--- config.mk ---
export PLATFORM = asap7
export DESIGN_NAME = lod_share_arbiter
export DESIGN_NICKNAME = d
export VERILOG_FILES = /design/src/rtl/lod_share_pkg.sv /design/src/rtl/leading_one_detector.sv /design/src/rtl/lod_share_arbiter.sv
export SDC_FILE = /design/constraint.sdc
export NUM_CORES = 1
export LEC_CHECK = 0
export BUFFER_PORTS_ARGS = -buffer_cell BUFx2_ASAP7_75t_R
export CAP_MARGIN = 20
export CORE_UTILIZATION = 50
export CORNER = BC
export CTS_BUF_LIST = BUFx16f_ASAP7_75t_R
export DETAILED_ROUTE_END_ITERATION = 12
export HOLD_SLACK_MARGIN = 8.0
export PLACE_DENSITY = 0.78
export SYNTH_ARGS = -nofsm -noshare
export SYNTH_HDL_FRONTEND = slang
export SYNTH_SLANG_ARGS = --single-unit
--- constraint.sdc ---
# times in ps, capacitances in fF
create_clock -name clk -period 330 [get_ports clk]
set_input_delay 33 -clock clk [delete_from_list [all_inputs] [get_ports clk]]
set_output_delay 33 -clock clk [all_outputs]
set_load 2 [all_outputs]
--- src/rtl/lod_share_pkg.sv ---
// Shared types and helpers for the leading-one-detector share arbiter.
// The package holds the default configuration widths and the round-robin
// pick function used by the arbiter top.
package lod_share_pkg;

  localparam int WIDTH_DEF   = 8;
  localparam int NUM_REQ_DEF = 4;
  localparam int ID_W        = $clog2(NUM_REQ_DEF);
  localparam int SHIFT_W     = $clog2(WIDTH_DEF);

  // rr_pick works on a fixed maximum requester count so one function serves
  // every instance; callers zero-extend their valid vector and pointer.
  localparam int RR_MAX_REQ = 64;
  localparam int RR_IDX_W   = 6;

  typedef struct packed {
    logic                found;
    logic [RR_IDX_W-1:0] winner;
  } rr_pick_t;

  // First valid requester in the order ptr, ptr+1, ... wrapping at num_req.
  function automatic rr_pick_t rr_pick(input logic [RR_MAX_REQ-1:0] valid,
                                       input logic [RR_IDX_W-1:0]   ptr,
                                       input int                    num_req);
    rr_pick_t          r;
    logic [RR_IDX_W:0] idx;
    r.found  = 1'b0;
    r.winner = '0;
    for (int k = 0; k < RR_MAX_REQ; k++) begin
      if (k < num_req) begin
        idx = {1'b0, ptr} + (RR_IDX_W + 1)'(k);
        if (idx >= (RR_IDX_W + 1)'(num_req)) begin
          idx = idx - (RR_IDX_W + 1)'(num_req);
        end
        if (!r.found && valid[idx[RR_IDX_W-1:0]]) begin
          r.found  = 1'b1;
          r.winner = idx[RR_IDX_W-1:0];
        end
      end
    end
    return r;
  endfunction

endpackage

--- src/rtl/leading_one_detector.sv ---
// Reports the bit position of the most significant set bit of value.
// position is meaningless when found is low.
module leading_one_detector #(
  parameter int WIDTH = 8
) (
  input  logic [WIDTH-1:0]         value,
  output logic [$clog2(WIDTH)-1:0] position,
  output logic                     found
);

  localparam int PW = $clog2(WIDTH);

  // Scan upward so the highest set bit is the last one written.
  always_comb begin
    position = '0;
    found    = |value;
    for (int i = 0; i < WIDTH; i++) begin
      if (value[i]) begin
        position = PW'(i);
      end
    end
  end

endmodule

--- src/rtl/lod_share_arbiter.sv ---
// Round-robin arbiter sharing one leading_one_detector among NUM_REQ
// requesters. The granted value is normalized (leading one moved to the MSB)
// and captured in a single-entry valid/ready output register together with
// the winner's ID. NUM_REQ is limited to the rr_pick maximum of 64.
module lod_share_arbiter
  import lod_share_pkg::*;
#(
  parameter int WIDTH   = WIDTH_DEF,
  parameter int NUM_REQ = NUM_REQ_DEF
) (
  input  logic                       clk,
  input  logic                       rst_n,
  input  logic [NUM_REQ-1:0]         req_valid,
  input  logic [NUM_REQ*WIDTH-1:0]   req_value,
  output logic [NUM_REQ-1:0]         req_ready,
  output logic                       out_valid,
  input  logic                       out_ready,
  output logic [$clog2(NUM_REQ)-1:0] out_id,
  output logic [WIDTH-1:0]           out_value,
  output logic [$clog2(WIDTH)-1:0]   out_shift,
  output logic                       out_zero
);

  localparam int IDW = $clog2(NUM_REQ);
  localparam int SHW = $clog2(WIDTH);

  logic [IDW-1:0]   ptr_reg;
  logic [IDW-1:0]   ptr_next;
  logic             out_valid_reg;
  logic [IDW-1:0]   out_id_reg;
  logic [WIDTH-1:0] out_value_reg;
  logic [SHW-1:0]   out_shift_reg;
  logic             out_zero_reg;

  rr_pick_t         pick;
  logic [IDW-1:0]   winner_id;
  logic             accept;
  logic             load;
  logic [WIDTH-1:0] sel_value;
  logic [SHW-1:0]   lod_pos;
  logic             lod_found;
  logic [SHW-1:0]   shift_next;
  logic [WIDTH-1:0] value_next;
  logic             zero_next;

  assign pick      = rr_pick(RR_MAX_REQ'(req_valid), RR_IDX_W'(ptr_reg), NUM_REQ);
  assign winner_id = IDW'(pick.winner);
  assign accept    = !out_valid_reg || out_ready;
  // rst_n gating keeps req_ready low for the whole reset, not just its edge.
  assign load      = rst_n && accept && pick.found;

  // Grant strobes depend only on valids, pointer and output handshake state.
  genvar gi;
  generate
    for (gi = 0; gi < NUM_REQ; gi++) begin : g_ready
      assign req_ready[gi] = load && (pick.winner == RR_IDX_W'(gi));
    end
  endgenerate

  // Route the winning requester's value to the shared detector.
  always_comb begin
    sel_value = '0;
    for (int i = 0; i < NUM_REQ; i++) begin
      if (pick.winner == RR_IDX_W'(i)) begin
        sel_value = req_value[i*WIDTH +: WIDTH];
      end
    end
  end

  leading_one_detector #(
    .WIDTH(WIDTH)
  ) u_lod (
    .value   (sel_value),
    .position(lod_pos),
    .found   (lod_found)
  );

  // Barrel shift; an all-zero value reports zero with no shift, ignoring lod_pos.
  always_comb begin
    shift_next = '0;
    value_next = '0;
    zero_next  = 1'b1;
    if (lod_found) begin
      shift_next = SHW'(WIDTH - 1) - lod_pos;
      value_next = sel_value << shift_next;
      zero_next  = 1'b0;
    end
  end

  // Pointer moves one past the winner, wrapping explicitly for any NUM_REQ.
  always_comb begin
    ptr_next = winner_id + IDW'(1);
    if (winner_id == IDW'(NUM_REQ - 1)) begin
      ptr_next = '0;
    end
  end

  // Output register and pointer: load on grant, clear valid on a bare drain.
  always_ff @(posedge clk or negedge rst_n) begin
    if (!rst_n) begin
      out_valid_reg <= 1'b0;
      out_id_reg    <= '0;
      out_value_reg <= '0;
      out_shift_reg <= '0;
      out_zero_reg  <= 1'b0;
      ptr_reg       <= '0;
    end else if (load) begin
      out_valid_reg <= 1'b1;
      out_id_reg    <= winner_id;
      out_value_reg <= value_next;
      out_shift_reg <= shift_next;
      out_zero_reg  <= zero_next;
      ptr_reg       <= ptr_next;
    end else if (out_ready) begin
      out_valid_reg <= 1'b0;
    end
  end

  assign out_valid = out_valid_reg;
  assign out_id    = out_id_reg;
  assign out_value = out_value_reg;
  assign out_shift = out_shift_reg;
  assign out_zero  = out_zero_reg;

endmodule
Word level (Yosys, flattened, before mapping). Index checks and enable logic that the tools add are counted.

Input port bits: 39. Output and inout bits: 19. Logic and storage cells: 78. Flip-flop bits (word level): 17.

Equal/unequal tests: 4. Reductions and logical operators: 17. Add/sub/neg operators: 9. Magnitude comparators: 8. Shift-type cells: 1. Multiplexer cells: 33.

Operators with widths (number): $mux 8 (5); $lt 6x7->1 const B (4); $mux 7 (4); $bmux 1 s6 (4); $mux 6 (4); $mux 3 (5); $eq 6x2->1 const B (2); $sub 3x3->4 const B (3); $ge 3x3->1 const B (3); $logic_and 1x1->1 (9); $mux 1 (8); $reduce_or 8->1 (1); $shl 8x3->8 (1); $add 2x2->3 const B (2); $eq 6x1->1 const B (1); $logic_not 6->1 (1); $mux 2 (3); $logic_not 1->1 (4); $sub 2x3->4 const B (1); $add 2x1->3 const B (1); $ge 2x3->1 const B (1); $sub 3x3->3 const A (1); $add 2x1->2 const B (1); $eq 2x2->1 const B (1); other kinds (2) (2).

Longest topological paths before layout. Gate-level depths: netlist of run 1.

Depth after elaboration: 29. Gate-level depth with buffers: 13. Depth with buffers taken out: 10.

By module. A second synthesis of run 1 with hierarchy kept.

Cell total of the unflattened synthesis: 197. Area, all modules: 25.340 µm².

By module, submodules not included: lod_share_arbiter (cells each 187, area an instance 24.422 µm², seq. area each 6.444 µm², instances 1); leading_one_detector (cells each 10, area an instance 0.919 µm², seq. area each 0.000 µm², instances 1).

Worst setup path before layout of run 1. OpenSTA, ideal clock, no wires.

Kind: reg-to-reg. From: register ptr_reg[1]. To: register out_value_reg[3] (netlist: out_value[3]). Arrival: 298.8 ps. Buffers on the path: 3. Cell stages (with the launch flop): 14. Data required time: 314.6 ps. Setup time: 15.4 ps. Path slack: 15.8 ps. Clock period less this slack: 314.2 ps. Cell sequence: DFFASRHQNx1 BUFx6f AND3x1 AO221x1 BUFx6f OR3x2 BUFx6f AND3x1 OR4x2 AO211x2 AO21x2 OA21x2 OA21x2 AOI22x1.

Longest elaborated chain between the ends: 29. Elaborated cells on any way between the ends: 53. Classes of those cells: add/sub (8); order compare (4); eq/ne (3); shift (1); mux (28); reduce/logical (9).

RTL lines: start, declared (RTL line lod_share_arbiter.sv:27) `logic [IDW-1:0] ptr_reg;`; start signal, assigned (RTL line lod_share_arbiter.sv:113) `ptr_reg <= ptr_next;`; branches (longest 13 deep; another with $sub 3x3->4); $mux 7 (*) (RTL line lod_share_pkg.sv:35) `if (!r.found && valid[idx[RR_IDX_W-1:0]]) begin`; $logic_not 6->1 (RTL line lod_share_arbiter.sv:64) `if (pick.winner == RR_IDX_W'(i)) begin`; $mux 8 (4 in series) (RTL line lod_share_arbiter.sv:64); $mux 1 (RTL line leading_one_detector.sv:18) `if (value[i]) begin`; $mux 2 (2 in series) (RTL line leading_one_detector.sv:18); $mux 3 (4 in series) (RTL line leading_one_detector.sv:18); $sub 3x3->3 (RTL line lod_share_arbiter.sv:84) `shift_next = SHW'(WIDTH - 1) - lod_pos;`; $shl 8x3->8 (RTL line lod_share_arbiter.sv:85) `value_next = sel_value << shift_next;`; $mux 8 (RTL line lod_share_arbiter.sv:83) `if (lod_found) begin`; end signal, assigned (RTL line lod_share_arbiter.sv:110) `out_value_reg <= value_next;`; end, declared (RTL line lod_share_arbiter.sv:31) `logic [WIDTH-1:0] out_value_reg;`.

Mark *: on every way between the ends. The select of a mux whose other input is x is not followed. A chain may end at the register's enable or synchronous reset.

Final worst setup path of run 1. Same ends and word-level chain as after synthesis.

==> summary.txt, run 1 <==
Run status
  • Outcome: finished clean

CTS
  • Clk Latency, worst-skew pair: 28 ps
  • CTS resizes: 0
  • CTS Buf Count: 3
  • Clock root buffer: BUFx16f
  • Sink Count: 17
  • CTS tree: built
  • Postcts setup bufs: 0
  • CTS Buffer Depth: 2
  • # hold bufs at CTS: 0
  • Htree depth: 1
  • Clock slew at reported path FFs: 8 ps

Synth
  • Synth cell types: 39
  • Mapped cell area: 24.2 µm²
  • Synth async-reset ratio: 1.00
  • Top-count cell post-synth: INVx1
  • Synth top area share: 0.266
  • Most used flip-flop cell after synthesis: DFFASRHQNx1
  • Synth Instances: 200
  • Count of state elements after synthesis: 17
  • Seq/Total Area, Yosys: 0.266
  • Top cells by count, synth: INVx1 (27), AND3x1 (24), AO21x1 (17), DFFASRHQNx1 (17), NAND2x1 (12)
  • Mean Syn Cell Area: 0.121 µm²
  • Yosys top cell by area: DFFASRHQNx1
  • Top cells by area, synth: DFFASRHQNx1 (27%), AND3x1 (8.7%), AO21x1 (6.1%)
  • Ys Warns: 1

Job
  • Number of max-cap violations: 0

Timing
  • Final Hold Fails: 0
  • Normalized max-slew margin: 0.757
  • TNS Setup: 0 ps
  • Final Cycle Share: 0.942
  • Max Clk Rate: 3.22 GHz
  • Hold Slack: 12.0 ps
  • Skew final: 1.65 ps
  • Final setup violation count: 0
  • Worst-margin pin slew: 77.8 ps
  • Fin. max-slew vios: 0
  • Tmin final: 311 ps
  • RSZ-0062 raised after global routing: no

Finish
  • Share of layout cells above drive strength 1: 0.414
  • Diodes inserted: 0
  • Layout Nets: 313
  • Max reg flops: 8
  • Syn-to-layout area delta: 28.1%

Setup path
  • CP required: 342 ps
  • Worst Reg-to-Reg Cells: 11
  • Levels on crit path: 11
  • Worst Path Buf+Inv: 1
  • Crit end category: register
  • CP dominant cell by count: OA21x2
  • CP max-delay cell: DFFASRHQNx1
  • Setup crit start kind: register
  • Crit path max-delay family: compound AO/OA/AOI/OAI gates
  • Critical Path AT: 323 ps
  • Crit-path max FO: 8
  • Slowest Stage Delay on Critical Path: 51 ps
  • Critical path class: register to register
  • Worst path cell trace: AND2x2, AO21x1, AO221x1, BUFx3, AND3x1, OR4x2, AO211x2, AO21x2, OA21x2, OA21x2, AOI22x1

Place
  • Port bufs: 57
  • Dpl hpwl: 433 µm
  • GPL Wtd Cong: 0.551

Drt
  • Routed WL: 512 µm
  • Avg WL per Cell: 1.59 µm
  • Pre-antenna DRT Iters: 2
  • DRC viols: 0
  • Final antenna-violating net count: 0
  • DRT iter0 DRCs: 10
  • Vias per inst: 6.42
  • Vias: 2,073

Min path
  • HP Class: input port to asynchronous set/reset pin

Power and ir drop
  • Switching Fraction: 0.429
  • Max VDD drop: 5.75 mV
  • Sequential share of power: 0.182
  • P_int: 0.000426 W
  • Comb pwr share: 0.664
  • Pwr Density: 24,000 nW/µm²
  • Net Switching: 0.000321 W
  • Leak Pwr: 16.6 nW
  • Clock power share: 0.154

GRT
  • Largest net degree at the start of global routing: 19
  • Via count of the first global-routing pass: 2,066
  • First-pass GRT wire length: 846 µm
  • Total track usage: 0.0814
  • Grt ovf: 0

Floorplanning
  • Die area: 80.3 µm²
  • Core box area: 46.7 µm²
  • Die width: 8.96 µm
  • Cell row count: 25
  • Initial core utilization: 0.520
  • Die height: 8.96 µm
  • Num ports: 58
power by group through the flow:
stage | clock network [W] | logic [W] | registers, W
2_1_floorplan | 0 | 0.000431 | 0.000132
3_3_place_gp | 0 | 0.000493 | 0.000137
5_1_grt | 0.000118 | 0.000517 | 0.000138
6_report | 0.000115 | 0.000496 | 0.000136
3_5_place_dp | 0 | 0.000495 | 0.000138
4_1_cts | 0.000116 | 0.000497 | 0.000136
cells in the final DEF, fill, tap and decap left out, types with 5 or more instances in the layout:
master       count
AND2x2           7
AND3x1          24
AO21x1          17
AOI21x1          5
BUFx2           57
BUFx3            7
DFFASRHQNx1     17
INVx1           28
NAND2x1         12
OA211x2          8
OA21x2           9
OA31x2           5
OAI21x1         11
OR2x2            6
OR3x1            7
TIEHIx1         17
routing by layer:
metal,up-vias,routed length [µm],global-route usage
M1,840,-,-
M2,1085,184,0.165
M3,115,251,0.169
M4,33,50,0.0352
M5,0,25,0.0253
M6,0,0,0
M7,-,0,0
final timing paths:
kind                               from           end  slack, ps
setup / recovery             ptr_reg[1]  out_value[3]         19
hold / removal                    rst_n      out_zero         12
setup reg to reg             ptr_reg[1]  out_value[3]         19
hold reg to reg            out_shift[2]  out_shift[2]         39
max in group asynchronous         rst_n     out_valid        306
min in group clk              out_ready     out_valid         25
area by class of cell:
class                      instances  area (µm²)
timing repair buffer              64        4.77
clock inverter                     1      0.0437
inverter                          28        1.24
clock buffer                       3       0.962
tap                               50        1.46
tie                               17       0.744
fill                             267        15.6
sequential                        17        6.44
multi-input combinational        143        15.4
kinds of logic after synthesis:
logic type / after synthesis / synth area share
AND/OR/NAND/NOR: 73 / 0.283
AO/OA/AOI/OAI: 69 / 0.346
buffers and inverters: 39 / 0.0968
flip-flops: 17 / 0.266
XOR/XNOR: 1 / 0.00661
other: 1 / 0.00180
stage by stage:
stage	util	setup slack [ps]	total power (W)	instance area, µm²	instances
after global placement	0.644	27.0	0.000630	30.1	319
final	0.666	19.3	0.000747	31.1	323
after floorplan	-	15.8	0.000563	24.9	216
after CTS	0.666	21.7	0.000749	31.1	323
after detailed placement	0.644	23.1	0.000632	30.1	319
after global routing	0.666	12.8	0.000773	31.1	323
No activity file was read; power rests on OpenSTA's default activity.
==> run 2, diff against run 1 <==
ABC_AREA = 1   (was unset)
CORE_UTILIZATION = 52   (was 50)
MAX_ROUTING_LAYER = M5   (was unset)
==> run 2 against run 1 <==
- the run now ends with setup timing unresolved
- clock skew shrank 0.85 ps
- critical path type unchanged
- die area grew 23%
- highest routed layer unchanged
- non-clock buffer count grew 66
- register-to-register slack lost 45 ps
- maximum frequency shrank 13%
- critical path depth grew 8
- area after synthesis grew 35%
- core utilization grew 9.3 points
==> summary.txt, run 2 <==
GRT
  • M4 usage: 0.0149
  • Total track usage: 0.118
  • Grt M3 use: 0.201
  • Largest net degree at the start of global routing: 19
  • First-pass GRT wire length: 1180 µm
  • GR Layer Usage M2: 0.198
  • GRT busiest layer: M3
  • Via count of the first global-routing pass: 2,702
  • Grt ovf: 0

CTS
  • Sink Count: 17
  • CTS Buffer Depth: 2
  • Clk Latency, worst-skew pair: 28 ps
  • Clock slew at reported path FFs: 7 ps
  • CTS Buf Count: 3
  • Clock root buffer: BUFx16f
  • Htree depth: 1
  • # hold bufs at CTS: 0
  • CTS tree: built

Setup path
  • CP required: 344 ps
  • Critical path class: register to register
  • Crit end category: register
  • Setup crit start kind: register
  • Critical Path AT: 369 ps
  • Crit-path max FO: 8

Floorplanning
  • Die area: 98.5 µm²
  • Die height: 9.92 µm
  • Cell row count: 29
  • Die width: 9.92 µm
  • Initial core utilization: 0.529
  • Num ports: 58
  • Core box area: 61.7 µm²

Synth
  • Synth async-reset ratio: 1.00
  • Post-synthesis compound-gate area fraction: 0.191
  • Largest family of logic cells by synthesized area: simple AND/OR/NAND/NOR gates
  • Simple-gate portion of the synthesized area: 0.502
  • Synth top area share: 0.197
  • Yosys top cell by area: DFFASRHQNx1
  • Synth cell types: 33
  • Seq/Total Area, Yosys: 0.197
  • Mean Syn Cell Area: 0.114 µm²
  • Top-count cell post-synth: NAND2x1
  • Ys Warns: 1
  • Count of state elements after synthesis: 17
  • Most used flip-flop cell after synthesis: DFFASRHQNx1
  • Adder-cell share of the synthesized area: 0
  • Mapped cell area: 32.6 µm²
  • Xor and xnor area share after synthesis: 0.00491
  • Synth Instances: 287
  • Top cells by area, synth: DFFASRHQNx1 (20%), NAND2x1 (15%), NOR2x1 (10%)
  • Top cells by count, synth: NAND2x1 (57), INVx1 (45), NOR2x1 (39)

Run status
  • Outcome: finished, violations left
  • Failing checks: setup timing

Drt
  • DRT iter0 DRCs: 14
  • Vias per inst: 5.74
  • Avg WL per Cell: 1.47 µm
  • Vias: 2,789
  • Pre-antenna DRT Iters: 2
  • Final antenna-violating net count: 0
  • Routed WL: 714 µm
  • DRC viols: 0

Timing
  • Setup ws final: -25.7 ps
  • Final Hold Fails: 0
  • Fin. max-slew vios: 0
  • Normalized max-slew margin: 0.826
  • Max Clk Rate: 2.81 GHz
  • Final setup violation count: 11
  • Hold Slack: 12.0 ps
  • TNS Setup: -217 ps
  • Final Cycle Share: 1.08
  • RSZ-0062 raised after global routing: yes
  • Worst-margin pin slew: 55.6 ps
  • Tmin final: 356 ps
  • Skew final: 0.801 ps

Place
  • Port bufs: 57
  • Dpl hpwl: 573 µm
  • Post-place setup slack: -25.1 ps
  • GPL Wtd Cong: 0.578

Finish
  • Most frequent cells in the layout: BUFx3 (61), BUFx2 (57), NAND2x1 (55)
  • Share of layout cells above drive strength 1: 0.400
  • Syn-to-layout area delta: 43.6%
  • Final core occ: 0.759
  • Max reg flops: 8
  • Fillers: 319
  • Layout Nets: 468
  • Leading cell type in the layout, fill and taps excluded: BUFx3
  • Diodes inserted: 0

Job
  • Number of max-cap violations: 0

Min path
  • HP Class: input port to asynchronous set/reset pin
[run 2: cell type report]
| class | instances | area, µm² | area share |
|---|---|---|---|
| clock inverters | 1 | 0.0437 | 0.000933 |
| well taps | 58 | 1.69 | 0.0361 |
| multi-input cells | 209 | 23.3 | 0.497 |
| clock buffers | 3 | 0.962 | 0.0205 |
| repair buffers | 130 | 11.2 | 0.240 |
| tie cells | 17 | 0.744 | 0.0159 |
| inverters | 51 | 2.43 | 0.0519 |
| flip-flops and latches | 17 | 6.44 | 0.137 |
[run 2: critical path, cell delays in order (launching register included)]
cell	delay, ps
DFFASRHQNx1	41
BUFx6f	19
XOR2x2	34
INVx4	10
NAND2x2	11
NAND2x2	13
NAND2x2	14
INVx2	7
OAI21x1	24
BUFx3	29
NOR3x1	17
NOR2x1	11
NAND2x1	13
AOI21x1	13
OAI21x1	9
AOI21x1	22
NAND2x1	14
NAND2x1	16
OAI21x1	10
OAI21x1	9
[run 2: through the flow]
| step | instance area (µm²) | cells |
|---|---|---|
| after floorplan | 33.7 | 303 |
| after global placement | 43.8 | 463 |
| after detailed placement | 43.8 | 463 |
| after CTS | 46.1 | 479 |
| after global routing | 46.9 | 486 |
| final | 46.9 | 486 |
[run 2: cell families after synthesis]
| kind of cell | count (synthesis) |
|---|---|
| and+or+nand+nor | 154 |
| other | 1 |
| xor gates and xnor gates | 1 |
| buffers and inverters | 60 |
| AOI/OAI and AO/OA | 54 |
| DFF | 17 |
[run 2: what timing repair did]
item,CTS,global route
gates resized for setup,4,4
pin swaps,7,7
endpoints found under the setup margin,11,12
cloned,0,1
setup buffers,12,6
[run 2: final timing paths]
| check | from | to | slack (ps) | cells after the start |
|---|---|---|---|---|
| max | ptr_reg[0] | out_value[3] | -26 | 19 |
| min | rst_n | out_zero | 12 | 1 |
| max reg2reg | ptr_reg[0] | out_value[3] | -26 | 19 |
| min reg2reg | out_value[2] | out_value[2] | 38 | 1 |
| max in group asynchronous | rst_n | out_value[0] | 306 | 1 |
| min in group clk | out_ready | out_valid | 24 | 3 |
[run 2: routing by layer]
layer | vias to the layer above | wire, µm
M1 | 1166 | -
M2 | 1464 | 264
M3 | 132 | 382
M4 | 27 | 46
M5 | 0 | 21
M6 | 0 | 0
M7 | - | 0
Power of run 2 is left out: the tool's default activity adds up to more than one toggle a clock period on the data nets, which glitch-free logic cannot reach.
